File: src/rtl/puf_eval_controller.sv
`default_nettype none
// ============================================================================
// Module   : puf_eval_controller
// Purpose  : Sequences repeated PUF evaluations, majority-votes each response
//            bit and reports voted response, XOR reduction and stability.
// Revision : 1.0 - initial release
// ============================================================================
module puf_eval_controller #(
    parameter int CHALLENGE_WIDTH  = 64,
    parameter int PDL_CONFIG_WIDTH = 64,
    parameter int RESPONSE_WIDTH   = 6,
    parameter int SETTLE_CYCLES    = 15,
    parameter int NUM_EVALS        = 5
) (
    input  logic                                        clk,
    input  logic                                        reset,
    input  logic                                        trigger,
    input  logic [CHALLENGE_WIDTH-1:0]                  challenge,
    input  logic [PDL_CONFIG_WIDTH-1:0]                 pdl_config,
    output logic                                        busy,
    output logic                                        done,
    output logic [RESPONSE_WIDTH-1:0]                   raw_response,
    output logic                                        xor_response,
    output logic                                        stable,
    output logic [CHALLENGE_WIDTH+PDL_CONFIG_WIDTH-1:0] puf_challenge,
    output logic                                        puf_reset,
    output logic                                        puf_trigger,
    input  logic [RESPONSE_WIDTH-1:0]                   puf_response
);

    localparam int                c_vote_w      = $clog2(NUM_EVALS + 1);
    localparam logic [c_vote_w-1:0] c_num_evals = c_vote_w'(NUM_EVALS);
    localparam logic [c_vote_w-1:0] c_half      = c_vote_w'(NUM_EVALS / 2);
    localparam logic [7:0]        c_settle_last = 8'(SETTLE_CYCLES - 1);

    typedef enum logic [2:0] {
        S_IDLE   = 3'd0,
        S_ARM    = 3'd1,
        S_FIRE   = 3'd2,
        S_SAMPLE = 3'd3,
        S_FINISH = 3'd4
    } state_t;

    state_t                    r_state;
    state_t                    w_state_next;
    logic [7:0]                r_settle_cnt;
    logic [c_vote_w-1:0]       r_eval_idx;
    logic [c_vote_w-1:0]       r_vote_cnt [RESPONSE_WIDTH];
    logic [RESPONSE_WIDTH-1:0] w_voted;
    logic [RESPONSE_WIDTH-1:0] w_bit_stable;
    logic                      w_settle_last;
    logic                      w_last_eval;

    assign w_settle_last = (r_settle_cnt == c_settle_last);
    assign w_last_eval   = ((r_eval_idx + c_vote_w'(1)) == c_num_evals);

    // A bit is stable when every evaluation agreed: all zeros or all ones.
    for (genvar gi = 0; gi < RESPONSE_WIDTH; gi++) begin : g_vote
        assign w_voted[gi]      = (r_vote_cnt[gi] > c_half);
        assign w_bit_stable[gi] = (r_vote_cnt[gi] == '0) || (r_vote_cnt[gi] == c_num_evals);
    end

    always_comb begin
        w_state_next = r_state;
        busy         = 1'b1;
        puf_reset    = 1'b0;
        puf_trigger  = 1'b0;
        case (r_state)
            S_IDLE: begin
                busy      = 1'b0;
                puf_reset = 1'b1;
                if (trigger) w_state_next = S_ARM;
            end
            S_ARM: begin
                puf_reset    = 1'b1;
                w_state_next = S_FIRE;
            end
            S_FIRE: begin
                puf_trigger = 1'b1;
                if (w_settle_last) w_state_next = S_SAMPLE;
            end
            S_SAMPLE: begin
                puf_trigger  = 1'b1;
                w_state_next = w_last_eval ? S_FINISH : S_ARM;
            end
            S_FINISH: begin
                puf_reset    = 1'b1;
                w_state_next = S_IDLE;
            end
            default: begin
                busy         = 1'b0;
                puf_reset    = 1'b1;
                w_state_next = S_IDLE;
            end
        endcase
    end

    always_ff @(posedge clk) begin
        if (reset) begin
            r_state       <= S_IDLE;
            r_settle_cnt  <= '0;
            r_eval_idx    <= '0;
            done          <= 1'b0;
            raw_response  <= '0;
            xor_response  <= 1'b0;
            stable        <= 1'b0;
            puf_challenge <= '0;
            for (int i = 0; i < RESPONSE_WIDTH; i++) r_vote_cnt[i] <= '0;
        end else begin
            r_state <= w_state_next;
            done    <= 1'b0;
            case (r_state)
                S_IDLE: begin
                    if (trigger) begin
                        puf_challenge <= {challenge, pdl_config};
                        r_eval_idx    <= '0;
                        for (int i = 0; i < RESPONSE_WIDTH; i++) r_vote_cnt[i] <= '0;
                    end
                end
                S_ARM:  r_settle_cnt <= '0;
                S_FIRE: r_settle_cnt <= r_settle_cnt + 8'd1;
                S_SAMPLE: begin
                    r_eval_idx <= r_eval_idx + c_vote_w'(1);
                    for (int i = 0; i < RESPONSE_WIDTH; i++)
                        r_vote_cnt[i] <= r_vote_cnt[i] + c_vote_w'(puf_response[i]);
                end
                S_FINISH: begin
                    raw_response <= w_voted;
                    xor_response <= ^w_voted;
                    stable       <= &w_bit_stable;
                    done         <= 1'b1;
                end
                default: ;
            endcase
        end
    end

endmodule
`default_nettype wire

File: config.mk
export PLATFORM = asap7
export DESIGN_NAME = puf_eval_controller
export DESIGN_NICKNAME = d
export VERILOG_FILES = /design/src/rtl/puf_eval_controller.sv
export SDC_FILE = /design/constraint.sdc
export NUM_CORES = 1
export LEC_CHECK = 0
export ABC_AREA = 1
export BUFFER_PORTS_ARGS = -buffer_cell BUFx2_ASAP7_75t_R
export CORE_ASPECT_RATIO = 0.5
export CORE_UTILIZATION = 56
export CORNER = BC
export CTS_CLUSTER_DIAMETER = 10
export DETAILED_ROUTE_END_ITERATION = 16
export MAX_ROUTING_LAYER = M5
export PLACE_DENSITY = 0.89
export SETUP_SLACK_MARGIN = 30.0
export SLEW_MARGIN = 30
export SYNTH_ARGS = -nofsm -noshare
export SYNTH_HDL_FRONTEND = slang
export SYNTH_SLANG_ARGS = --single-unit
File: constraint.sdc
# times in ps, capacitances in fF
create_clock -name clk -period 490 [get_ports clk]
set_input_delay 73.5 -clock clk [delete_from_list [all_inputs] [get_ports clk]]
set_output_delay 73.5 -clock clk [all_outputs]
set_load 0.5 [all_outputs]
==> results of run 1 <==
-- placed cells by master (no fill, tap or decap) --
cell,n
OA21x2,280
BUFx2,276
DFFHQNx1,169
INVx1,167
AO21x1,23
NOR2x1,18
AND3x1,17
BUFx10,16
NAND2x1,13
XOR2x2,11
OAI21x1,11
AO22x1,8
AOI21x1,7
INVx2,5
AND4x1,5
BUFx12,5
AND2x2,4
XNOR2x2,3
OA211x2,3
AOI22x1,3
BUFx3,3
INVx4,2
AND3x4,2
NAND3x1,2
OR4x1,2
BUFx24,2
INVx3,2
BUFx6f,2
NOR2x2,1
AND2x4,1
OR3x1,1
NAND3x2,1
AND3x2,1
OAI22x1,1
NOR3x1,1
BUFx4,1
INVx5,1
-- per-stage QoR --
step	utilization (%)	hold slack, ps	cell area [um2]	setup WS (ps)
floorplan	-	42.1	105	292
global placement	67.7	44.3	124	205
detailed placement	67.7	45.3	124	203
CTS	70.8	34.4	129	201
global route	70.8	32.0	129	194
finish	70.8	35.5	129	201
-- metal layers --
metal | vias up | share of wire (%)
M6 | 0 | 0
M2 | 4037 | 35
M4 | 250 | 7.8
M7 | - | 0
M1 | 3107 | -
M3 | 487 | 47
M5 | 0 | 11
-- cell type report --
cell class                      instances  share of cell area, %
Clock buffer                           24                   4.18
Clock inverter                          3                  0.192
Inverter                              174                   6.01
Multi-Input combinational cell        419                   33.9
Sequential cell                       169                   38.1
Tap cell                               70                   1.58
Timing Repair Buffer                  281                   16.0
-- critical path, delay by kind of cell (launching register included) --
kind	cells	cell delay (ps)
AOI/OAI and AO/OA	1	43
and+or+nand+nor	1	63
buffers and inverters	2	61
DFF	1	57
-- how the worst min path moves through the flow --
stage	start	endpoint	slack, ps	depth (start not counted)
floorplan	r_settle_cnt[7]	r_settle_cnt[7]	42	2
global placement	r_settle_cnt[7]	r_settle_cnt[7]	44	2
detailed placement	r_settle_cnt[7]	r_settle_cnt[7]	45	2
CTS	puf_response[2]	r_vote_cnt[0][6]	34	3
global route	pdl_config[6]	puf_challenge[6]	32	3
finish	pdl_config[5]	puf_challenge[5]	35	3
-- report_power, final --
| group | internal (mW) | switching (mW) |
|---|---|---|
| clock | 0.318 | 0.193 |
| combinational | 0.184 | 0.146 |
| sequential | 0.608 | 0.0184 |
-- registers in the layout, indices dropped and copies added (netlist names) --
name and flops:
raw_response 6, puf_challenge 128, done 1, xor_response 1, r_eval_idx 3, r_state 3
stable 1, r_vote_cnt 18, r_settle_cnt 8
-- cells by family (layout without fill, tap and decap cells) --
kind of cell | Yosys count | in the layout | synth area share, %
compound gates | 336 | 336 | 33.0
xor+xnor | 14 | 14 | 2.14
buf+inv | 223 | 482 | 11.3
flops | 169 | 169 | 46.9
simple gates | 69 | 69 | 6.60
==> flow_metrics.tcl, run 1 <==
set metrics [dict create \
    status "complete, no violations" \
    clock-sinks 169 \
    fillers 898 \
    synth_area_um2 105 \
    clock_latency_ps 61 \
    ys_seq_area_share_pct 46.9 \
    layoutNonFillerInstCount 1140 \
    syn_nets 948 \
    dr.pass1.iters 4 \
    gr-usage-all-layers_pct 14.3 \
    m3_usage_pct 22.1 \
    period_share_pct 59.0 \
    powerDensity_nw_per_um2 11400 \
    m4_length_um 178 \
    clkTransAtPathRegs_ps 15 \
    synthFlopType "DFFHQNx1" \
    endpoint_kind "register" \
    maxCapViolations 0 \
    slew-limit-headroom_pct 4.17 \
    slowest_stage "NAND3x2" \
    critPathLaunch "r_state[2]" \
    grt_max_degree 150 \
    grt.busiest_layer "M2" \
    dp.final_hpwl_um 1710 \
    die-area_um2 250 \
    tightest_slew_ps 307 \
    grt_pass1_vias 7467 \
    cts-resized-gates 0 \
    critPathMaxStageDelay_ps 63 \
    fp.dieH_um 11.7 \
    regArea_um2 49.3 \
    design_power_total_mw 1.47 \
    hold_class "input pin to register" \
    fmax_ghz 3.46 \
    r2r_end "puf_challenge[89]" \
    crit_chain "NAND3x2, INVx2, BUFx3, OA21x2" \
    wl_m3_um 1070 \
    synth_cell_types 31 \
    wl_um 2300 \
    tns_ps 0 \
    grtUsagem4_pct 3.39 \
    drive_gt1_share_pct 58.1 \
    hold_viol 0 \
    port_buffers 276 \
    worstPathMaxFanout 86 \
    root_buffer "BUFx4" \
    cts_tree "done" \
    cp.required_ps 547 \
    worstSetupPathType "register to register" \
    m2Wirelength_um 798 \
    grtUsagem2_pct 22.1 \
    ys_async_sr_fraction_pct 0 \
    numCtsBuffers 17 \
    synth_top_area_share_pct 46.9 \
    wl_per_cell_um 2.01 \
    ios 277 \
    r2r_slack_ps 201 \
    clockBufferDepth 2 \
    num_vias 7881 \
    multi_input_area_um2 43.8 \
    startpoint_type "register" \
    diodes 0 \
    via_per_inst 6.91 \
    synth_area_leaders "DFFHQNx1 47%, OA21x2 27%, INVx1 7.0%" \
    yosysWarnings 2 \
    yosysMostFrequentCell "OA21x2" \
    postRouteAntennaNets 0 \
    cts_setup_buffers 0 \
    crit_arrival_ps 347 \
    ctsHoldBuffers 0 \
    rsz0062_at_grt "no" \
    yosys.area.top_type "DFFHQNx1" \
    grt-ovfl-total 0 \
    coreArea_um2 183 \
    ctsHtreeMaxLevel 4 \
    syn_area_per_cell_um2 0.129 \
    worst-r2r-cell-count 4 \
    rows 35 \
    worstSetupEndpoint "puf_challenge[89]" \
    gp_congestion 0.616 \
    initial_utilization_pct 57.5 \
    synth-seq-cells 169 \
    finalSetupViolCount 0 \
    synthTopCellsByCount "280 x OA21x2, 169 x DFFHQNx1, 169 x INVx1" \
    grt_pass1_wl_um 3570 \
    syn_inst 811 \
    r2r-start "r_state[2]" \
    finClkSkew_ps 3.15 \
    dp_cells 1113 \
    drc_errors 0 \
    ir_drop_mv 3.39 \
    drv_slew 0 \
    area_delta_synth_final_pct 23.1 \
    final_nets 1199 \
    dieWidth_um 21.4 \
    leakagePower_nw 81.6 \
    min_period_ps 289 \
    drt-initial-drc-count 198 \
]
(Power assumes the default switching activity.)
==> run 2, diff against run 1 <==
Settings changed: CORE_UTILIZATION 56 to 47, PLACE_DENSITY 0.89 to 0.8.
Clock period 490 ps to 250 ps, I/O delays scaled along.
==> flow_metrics.tcl, run 2 (synthesis results as in run 1) <==
set metrics [dict create \
    die-area_um2 291 \
    clock_latency_ps 62 \
    num_vias 8600 \
    slew-limit-headroom_pct 46.3 \
    rows 38 \
    ios 277 \
    mostFrequentLayoutCells "415 x BUFx2, 280 x OA21x2, 167 x DFFHQNx1" \
    largest-register "puf_challenge" \
    drt-initial-drc-count 197 \
    wl_per_cell_um 1.96 \
    hp-start "puf_response[1]" \
    dp.final_hpwl_um 1740 \
    coreArea_um2 216 \
    maxCapViolations 0 \
    clock-sinks 169 \
    critPathMaxStageDelay_ps 48 \
    r2r_slack_ps 18 \
    period_share_pct 92.9 \
    dieWidth_um 23.1 \
    diodes 0 \
    slowest_stage "DFFHQNx2" \
    grt_pass1_wl_um 4040 \
    hold_viol 0 \
    drc_errors 0 \
    multi_input_area_um2 44.0 \
    worstPathMaxFanout 74 \
    finish.utilization_pct 65.2 \
    fp.dieH_um 12.6 \
    m4_length_um 176 \
    postRouteAntennaNets 0 \
    initial_utilization_pct 48.6 \
    wl_m3_um 1290 \
    crit_chain "BUFx3, AND2x4, BUFx3, NAND3x2, INVx2, BUFx8, OA21x2" \
    dr.pass1.iters 3 \
    fmax_ghz 4.31 \
    cp.required_ps 309 \
    grt_max_degree 76 \
    stdcell_area_um2 141 \
    powerDensity_nw_per_um2 20600 \
    worst-r2r-cell-count 7 \
    status "complete, no violations" \
    min_period_ps 232 \
    ctsHtreeMaxLevel 4 \
    area_delta_synth_final_pct 34.3 \
    leakagePower_nw 89.3 \
    gp_congestion 0.605 \
    largest_reg_flops 128 \
    tightest_slew_ps 172 \
    hold_class "input pin to register" \
    m2Wirelength_um 838 \
    r2r_end "puf_challenge[37]" \
    clkTransAtPathRegs_ps 12 \
    hold_depth 3 \
    crit_top_cell "BUFx3" \
    wl_um 2540 \
    grt_pass1_vias 8481 \
    holdPathEnd "r_vote_cnt[0][3]" \
    root_buffer "BUFx4" \
    final_common_cell "BUFx2" \
    tns_ps 0 \
    port_buffers 276 \
    numCtsBuffers 17 \
    place_area_um2 124 \
    r2r-start "r_state[1]" \
    cts_tree "done" \
    crit_arrival_ps 291 \
    via_per_inst 6.62 \
    gr-usage-all-layers_pct 13.8 \
    finalSetupViolCount 0 \
    regArea_um2 49.3 \
    final_nets 1348 \
    critPathLaunch "r_state[1]" \
    worstSetupPathType "register to register" \
    startpoint_type "register" \
    reg.largest.list "puf_challenge: 128 flops, r_vote_cnt: 18 flops, r_settle_cnt: 8 flops" \
    fillers 1046 \
    clockBufferDepth 2 \
    endpoint_kind "register" \
    finClkSkew_ps 3.34 \
    ir_drop_mv 11.4 \
    grt-ovfl-total 0 \
    drive_gt1_share_pct 64.0 \
    drv_slew 0 \
    rsz0062_at_grt "yes" \
]
[run 2: cell types whose count changed in the layout (fill, tap and decap cells not counted), moves of 2 or more]
| cell | before | now |
|---|---|---|
| BUFx12 | 5 | 1 |
| BUFx2 | 276 | 415 |
| BUFx3 | 3 | 13 |
| BUFx4f | 0 | 4 |
| BUFx6f | 2 | 6 |
| DFFHQNx1 | 169 | 167 |
| DFFHQNx2 | 0 | 2 |
| INVx1 | 167 | 164 |
| INVx2 | 5 | 8 |
[run 2: power by group]
part | switching, mW | leakage (nW) | internal (mW) | total [mW]
sequential | 0.0362 | 27.5 | 1.19 | 1.23
clock | 0.388 | 5.05 | 0.576 | 0.964
combinational | 0.311 | 56.8 | 0.403 | 0.714
total | 0.736 | 89.3 | 2.17 | 2.91
[run 2: metrics by stage]
stage / total power [mW] / cells / setup WS, ps / hold WS (ps)
2_1_floorplan: 1.70 / 811 / 79.2 / 40.8
3_3_place_gp: 1.89 / 1122 / 62.1 / 44.2
3_5_place_dp: 1.90 / 1122 / 57.3 / 44.6
4_1_cts: 2.90 / 1296 / 27.1 / 0.0122
5_1_grt: 2.98 / 1300 / 20.3 / 5.05
6_report: 2.91 / 1300 / 17.8 / 9.46
[run 2: timing repair]
action,4_1_cts,5_1_grt
resized for setup,8,3
pin swaps,2,6
hold buffers,130,3
setup endpoints to repair,1,30
setup buffers,12,1
endpoints found under the hold margin,131,3
[run 2: worst max-delay path: cells and delay by family, from the launching register on]
kind	cells	cell delay, ps
buf+inv	4	70
flops	1	48
compound gates	1	37
simple gates	2	33
[run 2: final cells by class]
class	instances	area share, %
clock buffers	29	3.73
clock inverters	3	0.176
inverters	174	5.54
multi-input cells	419	31.2
flip-flops and latches	169	35.0
well taps	76	1.57
repair buffers	430	22.8
[run 2: worst max path at each step]
stage               slack (ps)                 to
detailed placement          57  puf_challenge[77]
floorplan                   79   puf_challenge[0]
global placement            62  puf_challenge[32]
global route                20               busy
finish                      18  puf_challenge[37]
CTS                         27               busy
[run 2: layer usage]
metal | vias up | share of wire [%] | global-route usage [%]
M1 | 3410 | - | -
M2 | 4429 | 33 | 19.6
M3 | 488 | 51 | 23.0
M4 | 273 | 6.9 | 3.42
M5 | 0 | 9.2 | 5.81
M6 | 0 | 0 | -
M7 | - | 0 | -
